`src/rtl/dot4_mul_sequencer.sv`:
```
// Fixed-point 4-term dot product sequencer: latches eight operands, then drives one
// shared external multiplier over four cycles and accumulates floor-truncated products.
module dot4_mul_sequencer #(
    parameter int W    = 6,
    parameter int FRAC = 6,
    parameter int RW   = 2*W - FRAC + 3
) (
    input  logic            clk,
    input  logic            rst,
    input  logic            en_in,
    input  logic [W-1:0]    num1,
    input  logic [W-1:0]    num2,
    input  logic [W-1:0]    num3,
    input  logic [W-1:0]    num4,
    input  logic [W-1:0]    num5,
    input  logic [W-1:0]    num6,
    input  logic [W-1:0]    num7,
    input  logic [W-1:0]    num8,
    output logic            busy,
    output logic            mul_en,
    output logic [W-1:0]    mul_a,
    output logic [W-1:0]    mul_b,
    input  logic [2*W-1:0]  mul_p,
    output logic            en_out,
    output logic [RW-1:0]   result
);

    typedef enum logic [0:0] {
        S_IDLE = 1'b0,
        S_MUL  = 1'b1
    } state_t;

    state_t          r_state;
    logic [1:0]      r_idx;
    logic [RW-1:0]   r_acc;
    logic [RW-1:0]   r_result;
    logic            r_en_out;
    logic [W-1:0]    r_op_a [0:3];
    logic [W-1:0]    r_op_b [0:3];

    logic [RW-1:0]   w_sum;
    logic [W-1:0]    w_mul_a;
    logic [W-1:0]    w_mul_b;

    // Truncation is per term: drop the FRAC fraction bits of each product before adding.
    assign w_sum = r_acc + RW'(mul_p >> FRAC);

    // Operand select for the shared multiplier; only registered copies ever reach it.
    always_comb begin
        w_mul_a = {W{1'b0}};
        w_mul_b = {W{1'b0}};
        if (r_state == S_MUL) begin
            case (r_idx)
                2'd0: begin w_mul_a = r_op_a[0]; w_mul_b = r_op_b[0]; end
                2'd1: begin w_mul_a = r_op_a[1]; w_mul_b = r_op_b[1]; end
                2'd2: begin w_mul_a = r_op_a[2]; w_mul_b = r_op_b[2]; end
                2'd3: begin w_mul_a = r_op_a[3]; w_mul_b = r_op_b[3]; end
                default: begin w_mul_a = {W{1'b0}}; w_mul_b = {W{1'b0}}; end
            endcase
        end else begin
            w_mul_a = {W{1'b0}};
            w_mul_b = {W{1'b0}};
        end
    end

    // Sequencer FSM: accept in IDLE, four accumulate cycles in MUL, publish on the last.
    always_ff @(posedge clk or negedge rst) begin
        if (!rst) begin
            r_state  <= S_IDLE;
            r_idx    <= 2'd0;
            r_acc    <= {RW{1'b0}};
            r_result <= {RW{1'b0}};
            r_en_out <= 1'b0;
            for (int i = 0; i < 4; i++) begin
                r_op_a[i] <= {W{1'b0}};
                r_op_b[i] <= {W{1'b0}};
            end
        end else begin
            case (r_state)
                S_IDLE: begin
                    r_en_out <= 1'b0;
                    if (en_in) begin
                        r_op_a[0] <= num1;
                        r_op_b[0] <= num2;
                        r_op_a[1] <= num3;
                        r_op_b[1] <= num4;
                        r_op_a[2] <= num5;
                        r_op_b[2] <= num6;
                        r_op_a[3] <= num7;
                        r_op_b[3] <= num8;
                        r_acc     <= {RW{1'b0}};
                        r_idx     <= 2'd0;
                        r_state   <= S_MUL;
                    end else begin
                        r_state   <= S_IDLE;
                    end
                end
                S_MUL: begin
                    r_acc <= w_sum;
                    if (r_idx == 2'd3) begin
                        r_result <= w_sum;
                        r_en_out <= 1'b1;
                        r_idx    <= 2'd0;
                        r_state  <= S_IDLE;
                    end else begin
                        r_en_out <= 1'b0;
                        r_idx    <= r_idx + 2'd1;
                    end
                end
                default: begin
                    r_state  <= S_IDLE;
                    r_idx    <= 2'd0;
                    r_en_out <= 1'b0;
                end
            endcase
        end
    end

    assign busy   = (r_state == S_MUL);
    assign mul_en = (r_state == S_MUL);
    assign mul_a  = w_mul_a;
    assign mul_b  = w_mul_b;
    assign en_out = r_en_out;
    assign result = r_result;

endmodule

```
`config.mk`:
```
export PLATFORM = ihp-sg13g2
export DESIGN_NAME = dot4_mul_sequencer
export DESIGN_NICKNAME = d
export VERILOG_FILES = /design/src/rtl/dot4_mul_sequencer.sv
export SDC_FILE = /design/constraint.sdc
export NUM_CORES = 1
export LEC_CHECK = 0
export ABC_AREA = 0
export BUFFER_PORTS_ARGS = -buffer_cell sg13g2_buf_4
export CORE_AREA = 18 18 127 130
export CTS_CLUSTER_SIZE = 8
export DETAILED_ROUTE_END_ITERATION = 10
export DIE_AREA = 0 0 145 148
export PLACE_DENSITY = 0.84
export SETUP_SLACK_MARGIN = 0.4
export SYNTH_ARGS = -nofsm -noshare
export SYNTH_HDL_FRONTEND = slang
export SYNTH_SLANG_ARGS = --single-unit
export TNS_END_PERCENT = 10
```
`constraint.sdc`:
```
create_clock -name clk -period 2.3 [get_ports clk]
set_clock_uncertainty 0.1 [all_clocks]
set_input_delay 0.23 -clock clk [delete_from_list [all_inputs] [get_ports clk]]
set_output_delay 0.23 -clock clk [all_outputs]
set_load 0.005 [all_outputs]
```
==> impl_metrics.toml, run 1 <==
[synthesis]
yosysSeqAreaShare = 0.5392
synth.distinct_cells = 31
yosys_warnings = 1
syn_nets = 358
synthCells = 295
syn_area_per_cell_sq_um = 21.56
synth_seq_cells = 70
syn-cell-area_sq_mm = 0.006359

[sta]
drv_slew = 0
finalSetupViolCount = 0
worst_slew_pin_slew_ns = 0.2986
rsz0062_at_grt = "false"
max_freq_mhz = 559.1
timing.final.crit_share = 0.7776
relSlewSlack = 0.8809
finalHoldViolCount = 0
layout_min_cycle_time_ns = 1.789
drv_fanout = 1
fin_tns_setup_ns = 0

[die]
dieArea_sq_mm = 0.02146
fp.dieW_um = 145
die_y_um = 148
initial_utilization = 0.5348
num_rows = 29
io_pins = 87
coreArea_sq_mm = 0.01189
taps = 0

[final_layout]
drive_gt1_frac = 0.2222
antenna_cells = 0
syn_to_final_growth_pct = 39.86
final_util = 0.7479
num-nets-final = 523
design_area_sq_mm = 0.008894
fin_cells = 468

[worst_setup_path]
endpoint = "mul_b[2]"
r2r_setup_slack_ns = 0.66
r2r_cells = 5
start_kind = "register"
crit_arrival_ns = 1.46
cp.required_ns = 1.97
crit_fanout = 8
r2r-start = "busy$_DFF_PN0_"
worstSetupPathType = "register to output port"
r2r_end = "r_op_b[14]$_DFFE_PN0P_"
crit_start = "r_idx[1]$_DFFE_PN0P_"
crit_path_end_kind = "output port"

[pwr]
ir_drop_uv = 9884
powerDensity_mw_per_mm2 = 622.8
p_leak_nw = 277.7
p_total_mw = 5.539

[clock_network]
ctsResizeCount = 0
cts_tree = "done"
cts_setup_buffers = 0
numCtsBuffers = 17
htreeDepth = 4
cts_sinks = 70
cts.path.max_buffers = 2
clock_latency_ns = 0.33
path_clk_slew_ns = 0.04
clock-root-buffer = "buf_4"

[route]
drc = 0
ant_nets = 0
route.vias.total = 2935
avgRoutedWirePerCell_um = 30.43
dr.pass1.iters = 4
viasPerCell = 6.271
wl_um = 14240
drtIter0Drc = 205

[status]
violations = "fanout limit"
status = "complete, but fails checks"

[global_routing]
busiest_layer = "Metal2"
grt_use_metal4 = 0.004842
grtUsagemetal3 = 0.1229
use_metal2 = 0.2742
grt_pass1_vias = 3011
grt_pass1_wl_um = 22180
grt_max_degree = 17
grt_overflow = 0
track_usage = 0.09490
antenna_found_initial = 0

[job]
maxCapViolCount = 0

[place]
dp_cells = 391
dp_hpwl_um = 9346
portBuffers = 80
placedInstanceArea_sq_mm = 0.007631
place_congestion = 0.5271

[worst_hold_path]
holdCritPathClass = "input pin to register"
[worst min-delay path by stage]
stage                       endpoint  slack, ns  depth (start not counted)                   from
2_1_floorplan  result[0]$_DFFE_PN0P_       0.17                          2  result[0]$_DFFE_PN0P_
3_3_place_gp   result[0]$_DFFE_PN0P_       0.17                          2  result[0]$_DFFE_PN0P_
3_5_place_dp   result[0]$_DFFE_PN0P_       0.18                          2  result[0]$_DFFE_PN0P_
4_1_cts        r_op_a[1]$_DFFE_PN0P_     0.0006                          2                num7[1]
5_1_grt         r_idx[0]$_DFFE_PN0P_       0.04                          4                  en_in
6_report        r_idx[0]$_DFFE_PN0P_       0.04                          4                  en_in
[routing by layer]
metal   wire (um)  share of wire
Metal5          0              0
Metal3       5206           0.37
Metal4        893          0.063
Metal2       8141           0.57
[placed cells by master (no fill, tap or decap), types with 6 or more instances in the layout]
master and count:
nand4_1 7, buf_1 33, mux4_1 12, buf_8 16, mux2_1 54, xnor2_1 11, dlygate4sd3_1 50, a21oi_1 6
buf_4 81, nand2_1 15, dfrbpq_1 70, a21o_1 6, and2_1 14, inv_1 19, nor2_1 14, o21ai_1 16
nand3_1 13
[cells in the mapped netlist]
| cell type | number | share of area |
|---|---|---|
| or2_1 | 4 | 0.0057 |
| a21o_1 | 6 | 0.012 |
| buf_2 | 5 | 0.0071 |
| nor2_1 | 14 | 0.016 |
| nand2_1 | 15 | 0.017 |
| o21ai_1 | 16 | 0.023 |
| inv_2 | 1 | 0.0011 |
| a22oi_1 | 5 | 0.0085 |
| nand2b_1 | 1 | 0.0014 |
| a221oi_1 | 1 | 0.0023 |
| nand3_1 | 13 | 0.019 |
| xor2_1 | 1 | 0.0023 |
| nor2_2 | 1 | 0.0017 |
| mux4_1 | 12 | 0.072 |
| mux2_1 | 54 | 0.15 |
| nand4_1 | 7 | 0.012 |
| buf_1 | 14 | 0.016 |
| or3_1 | 1 | 0.0020 |
| inv_1 | 9 | 0.0077 |
| and2_1 | 14 | 0.020 |
| nand3b_1 | 1 | 0.0020 |
| xnor2_1 | 11 | 0.025 |
| nor3_2 | 1 | 0.0026 |
| nor4_2 | 1 | 0.0034 |
| nor3_1 | 2 | 0.0029 |
| dfrbpq_1 | 70 | 0.54 |
| nor2b_1 | 3 | 0.0043 |
| a21oi_1 | 6 | 0.0086 |
| or4_2 | 1 | 0.0026 |
| nor4_1 | 3 | 0.0051 |
| and3_1 | 2 | 0.0040 |
[final cells by class]
class	instances	area (sq um)
clock inverters	10	54.43
flip-flops and latches	70	3429
inverters	10	56.25
multi-input cells	196	2727
clock buffers	17	391.9
fillers	450	2997
repair buffers	165	2235
[critical path: stages, from the launching register on]
cell and delay (ns):
dfrbpq_1 0.36, buf_2 0.30, mux4_1 0.30, and2_1 0.10, buf_4 0.08
[registers in the layout (all words and copies together) (netlist names)]
register  count
r_op_a       24
en_out        1
busy          1
r_acc         9
r_idx         2
result        9
r_op_b       24
[timing repair]
item                                   in CTS  in global routing
hold buffers                               48                  2
setup endpoints to repair                   0                  0
endpoints found under the hold margin      50                  2
[stage by stage]
step | hold slack, ns | setup WS, ns
detailed placement | 0.1787 | 0.7213
finish | 0.04481 | 0.5115
global placement | 0.1742 | 0.7559
floorplan | 0.1699 | 1.040
global route | 0.03791 | 0.4036
CTS | 0.0005815 | 0.5191
[cells by family (layout without fill, tap and decap cells)]
| kind of cell | Yosys count | in the layout | share of synthesized area |
|---|---|---|---|
| AND/OR/NAND/NOR | 84 | 84 | 0.1213 |
| flip-flops | 70 | 70 | 0.5392 |
| multiplexers | 66 | 66 | 0.2260 |
| AO/OA/AOI/OAI | 34 | 34 | 0.05418 |
| buffers and inverters | 29 | 202 | 0.03196 |
| XOR/XNOR | 12 | 12 | 0.02739 |
[report_power, final]
part / internal, mW / switching, mW
Sequential: 2.47 / 0.296
Combinational: 1.17 / 0.712
Clock: 0.537 / 0.354
Power figures use the tool's default switching activity.
==> run 2: changes to the inputs <==
CORE_AREA = 18 18 128 131   (was 18 18 127 130)
DIE_AREA = 0 0 146 149   (was 0 0 145 148)
PLACE_DENSITY = 0.83   (was 0.84)
clock period = 1.72 ns   (was 2.3 ns; I/O delays follow)
==> impl_metrics.toml, run 2 (synthesis gave the netlist of run 1 again) <==
[status]
status = "complete, but fails checks"
violations = "fanout limit"

[worst_hold_path]
hold_end = "r_acc[0]$_DFFE_PN0P_"
holdCritPathClass = "input pin to register"
hold_depth = 4
min_from = "mul_p[6]"

[die]
fp.dieW_um = 146
io_pins = 87
die_y_um = 149
initial_utilization = 0.5301
coreArea_sq_mm = 0.01200
dieArea_sq_mm = 0.02175
taps = 0
num_rows = 29

[worst_setup_path]
r2r_end = "r_acc[7]$_DFFE_PN0P_"
start_kind = "register"
cp.required_ns = 1.45
crit_path_end_kind = "output port"
crit_start = "r_idx[1]$_DFFE_PN0P_"
crit_arrival_ns = 1.10
worstSetupPathType = "register to output port"
r2r_setup_slack_ns = 0.43
crit_fanout = 7
r2r_cells = 6
r2r-start = "r_acc[3]$_DFFE_PN0P_"

[clock_network]
clock-root-buffer = "buf_4"
cts_tree = "done"
numCtsBuffers = 17
cts_sinks = 70
clock_latency_ns = 0.33
cts.path.max_buffers = 2
path_clk_slew_ns = 0.04
htreeDepth = 4

[final_layout]
drive_gt1_frac = 0.2490
antenna_cells = 0
num-nets-final = 537
layout_commonest_cell = "buf_4"
fin_cells = 482
largestRegisters = "r_op_a x24, r_op_b x24"
final_cell_mix = "buf_4, dfrbpq_1, mux2_1"
syn_to_final_growth_pct = 42.82
design_area_sq_mm = 0.009083

[route]
viasPerCell = 6.210
drc = 0
wl_um = 14610
metal3_wirelength_um = 5111
drt-metal2-wl_um = 8879
avgRoutedWirePerCell_um = 30.31
wl_metal4_um = 619
drtIter0Drc = 348
route.vias.total = 2993
ant_nets = 0
dr.pass1.iters = 4

[place]
portBuffers = 80
placedInstanceArea_sq_mm = 0.007637
dp_cells = 390
place_congestion = 0.5138
dp_hpwl_um = 9506

[sta]
drv_fanout = 1
layout_min_cycle_time_ns = 1.375
relSlewSlack = 0.8693
worst_slew_pin_slew_ns = 0.3278
rsz0062_at_grt = "true"
finalHoldViolCount = 0
timing.final.crit_share = 0.7995
fin_tns_setup_ns = 0
finalSetupViolCount = 0
drv_slew = 0
max_freq_mhz = 727.2
hold_slack_ns = 0.02993

[pwr]
pwr-share-seq = 0.489
cellInternalPower_mw = 5.681
ir_drop_uv = 8585
clkPwrFrac = 0.157
swShare = 0.2491
p_leak_nw = 279.8
p_total_mw = 7.567
powerDensity_mw_per_mm2 = 833.1
switching_power_mw = 1.885
p_comb_frac = 0.354

[global_routing]
grt_pass1_vias = 3096
grt_max_degree = 17
antenna_found_initial = 0
grt_overflow = 0
grt_pass1_wl_um = 22280
track_usage = 0.09445

[job]
maxCapViolCount = 0
-- run 2: changes by cell type in the layout (fill, tap and decap cells not counted), sizes merged --
cell / previous run / this run
buf: 132 / 144
dlygate4sd3: 50 / 52
-- run 2: what timing repair did --
item	CTS	global route
resized for setup	11	5
setup endpoints to repair	20	33
hold buffers	52	0
setup buffers	6	7
hold endpoints to repair	57	0
pin swaps	4	5
-- run 2: power by group through the flow --
stage	Combinational [mW]	Clock (mW)	Sequential, mW
4_1_cts	2.56	1.18	3.67
3_5_place_dp	2.41	0	3.70
2_1_floorplan	1.62	0	3.53
3_3_place_gp	2.34	0	3.66
5_1_grt	2.90	1.28	3.76
6_report	2.68	1.19	3.70
-- run 2: critical path, cell delays in order (launching register included) --
cell	delay, ns
dfrbpq_2	0.23
buf_8	0.12
mux4_1	0.24
and2_1	0.10
buf_4	0.08
-- run 2: how the worst max path moves through the flow --
stage                           end  slack [ns]  cells after the start
2_1_floorplan  r_acc[7]$_DFFE_PN0P_        0.46                      6
3_3_place_gp   r_acc[4]$_DFFE_PN0P_        0.37                      7
3_5_place_dp   r_acc[7]$_DFFE_PN0P_        0.34                      7
4_1_cts                    mul_a[5]        0.35                      4
5_1_grt                    mul_a[2]        0.29                      4
6_report                   mul_a[2]        0.34                      4
-- run 2: through the flow --
step,utilization,worst slack (ns)
floorplan,-,0.4595
global placement,0.6366,0.3709
detailed placement,0.6366,0.3361
CTS,0.7512,0.3517
global route,0.7571,0.2924
finish,0.7571,0.3448
-- run 2: area by class of cell --
| cell class | instances | area, sq um |
|---|---|---|
| inverters | 10 | 56.25 |
| clock buffers | 17 | 391.9 |
| repair buffers | 179 | 2393 |
| fillers | 435 | 2914 |
| clock inverters | 10 | 54.43 |
| flip-flops and latches | 70 | 3440 |
| multi-input cells | 196 | 2747 |
-- run 2: per-layer routing --
layer   GRT usage  vias up  part of all wire
Metal1          -     1488                 -
Metal2     0.2798     1421              0.61
Metal3     0.1174       84              0.35
Metal4   0.004817        0             0.042
Metal5          0        -                 0
==> run 3: changes to the inputs <==
ABC_AREA = 1   (was 0)
PLACE_DENSITY = 0.8   (was 0.83)
clock period = 1.1 ns   (was 1.72 ns; I/O delays follow)
==> impl_metrics.toml, run 3 <==
[status]
status = "complete, but fails checks"
violations = "hold timing, fanout limit, setup timing"

[global_routing]
grt_pass1_wl_um = 19080
antenna_found_initial = 0
grt_max_degree = 17
track_usage = 0.08051
grt_overflow = 0
grt_pass1_vias = 2800

[sta]
finalHoldViolCount = 2
drv_fanout = 1
fin_ws_ns = -0.2705
fin_tns_setup_ns = -4.068
drv_slew = 0
hold_slack_ns = -0.06794
worst_slew_pin_slew_ns = 0.2208
timing.final.crit_share = 1.246
rsz0062_at_grt = "true"
layout_min_cycle_time_ns = 1.371
relSlewSlack = 0.9119
max_freq_mhz = 729.7
finalSetupViolCount = 22

[clock_network]
numCtsBuffers = 17
clock_latency_ns = 0.33
clock-root-buffer = "buf_4"
cts_sinks = 70
htreeDepth = 4
path_clk_slew_ns = 0.03
cts_tree = "done"
cts.path.max_buffers = 2
holdBufCountCts = 51

[route]
drtIter0Drc = 173
ant_nets = 0
viasPerCell = 5.616
drt-metal2-wl_um = 7009
avgRoutedWirePerCell_um = 27.61
dr.pass1.iters = 4
route.vias.total = 2589
wl_um = 12730
drc = 0
wl_metal4_um = 557
metal3_wirelength_um = 5162

[synthesis]
syn_nets = 321
synth_seq_cells = 70
syn_area_per_cell_sq_um = 21.96
synth_top_area_frac = 0.6053
yosys_warnings = 1
syn-cell-area_sq_mm = 0.005666
ys_top_cells_by_area = "dfrbpq_1, mux2_1, a22oi_1, nand2_1, xor2_1"
yosys.cell_count.top_type = "dfrbpq_1"
synth.distinct_cells = 18
ys_top_cells_by_count = "dfrbpq_1, mux2_1, nand2_1, a22oi_1, inv_1"
yosys.area.top_type = "dfrbpq_1"
synthCells = 258
yosysSeqAreaShare = 0.6053
synth_ff_type = "dfrbpq_1"

[place]
dp_hpwl_um = 8674
portBuffers = 80
place_congestion = 0.5402

[die]
fp.dieW_um = 146
coreArea_sq_mm = 0.01200
io_pins = 87
num_rows = 29
initial_utilization = 0.4723
die_y_um = 149
dieArea_sq_mm = 0.02175
taps = 0

[final_layout]
drive_gt1_frac = 0.3536
final_cell_mix = "buf_4, dfrbpq_1, mux2_1"
num-fill-cells = 445
num-nets-final = 511
ff_latch_area_sq_mm = 0.003455
largestRegisters = "r_op_a x24, r_op_b x24"
antenna_cells = 0
multiInputGateArea_sq_mm = 0.002072
layout_commonest_cell = "buf_4"
syn_to_final_growth_pct = 58.50

[pwr]
p_leak_nw = 294.3
p_total_mw = 11.70
powerDensity_mw_per_mm2 = 1303
ir_drop_uv = 10030

[worst_setup_path]
slowest_delay_ns = 0.21
crit_arrival_ns = 1.16
cp_cell_sequence = "inv_4 > nor2_2 > buf_1 > a22oi_1 > a21oi_2 > buf_4"
crit_fanout = 4
crit_buf_inv = 3
start_kind = "register"
crit_family = "buffers and inverters"
crit_start = "r_idx[1]$_DFFE_PN0P_"
worstSetupPathType = "register to output port"
crit_path_end_kind = "output port"
r2r-start = "r_acc[0]$_DFFE_PN0P_"
crit_slowest_cell = "dfrbpq_2"
cp.required_ns = 0.89

[worst_hold_path]
min_from = "en_in"
holdCritPathClass = "input pin to register"

[job]
maxCapViolCount = 0
[run 3: cell count changes after synthesis, sizes merged, moves of 12 or more]
cell / delta
and2: -14
mux4: -12
nand2: +20
nand3: -12
a22oi: +19
[run 3: where the power goes]
part	switching, mW	internal, mW
clock network	0.707	1.17
registers	0.552	5.23
logic	1.52	2.51
total	2.78	8.92
[run 3: worst register-to-register path, delay by kind of cell (launching register included)]
family          cells  stage delay (ns)
compound gates      2             0.21
simple gates       10             0.53
flops               1             0.19
xor+xnor            1             0.11
[run 3: cell families (layout without fill, tap and decap cells)]
logic type,Yosys count,in the layout,share of synthesized area
DFF,70,70,0.6053
AOI/OAI and AO/OA,49,49,0.08599
buffers and inverters,27,230,0.03651
muxes,55,55,0.1761
and+or+nand+nor,45,45,0.06533
xor gates and xnor gates,12,12,0.03074
[run 3: per-layer routing]
metal | share of wire | track usage
Metal2 | 0.55 | 0.2157
Metal4 | 0.044 | 0.003941
Metal5 | 0 | 0
Metal3 | 0.41 | 0.1169
[run 3: final cells by class]
cell class / count / share of cell area
clock buffers: 22 / 0.04768
clock inverters: 10 / 0.006061
repair buffers: 184 / 0.3194
multi-input cells: 161 / 0.2307
inverters: 14 / 0.01152
flip-flops and latches: 70 / 0.3846
[run 3: final timing paths]
kind                       slack [ns]  cells past startpoint                endpoint
min                             -0.07                      4    r_idx[0]$_DFFE_PN0P_
min in group asynchronous        0.02                      2  r_op_a[20]$_DFFE_PN0P_
min reg2reg                      0.21                      2   result[7]$_DFFE_PN0P_
max reg2reg                     -0.17                     13    r_acc[7]$_DFFE_PN0P_
max                             -0.27                      6                mul_a[5]
max in group asynchronous        0.48                      4   result[5]$_DFFE_PN0P_
[run 3: per-stage QoR]
stage                     std cells  setup slack, ns    util  cell area, sq um
after floorplan                 258          -0.1022       -              5732
after global placement          374          -0.1093  0.5942              7129
after detailed placement        374          -0.1378  0.5942              7129
after CTS                       458          -0.2404  0.7358              8827
after global routing            461          -0.3387  0.7486              8981
final                           461          -0.2705  0.7486              8981
[run 3: what timing repair did]
item,4_1_cts,5_1_grt
endpoints found under the setup margin,94,117
hold endpoints to repair,54,3
gates cloned,0,0
setup buffers,1,3
gates resized for setup,56,24
pin swaps,10,9
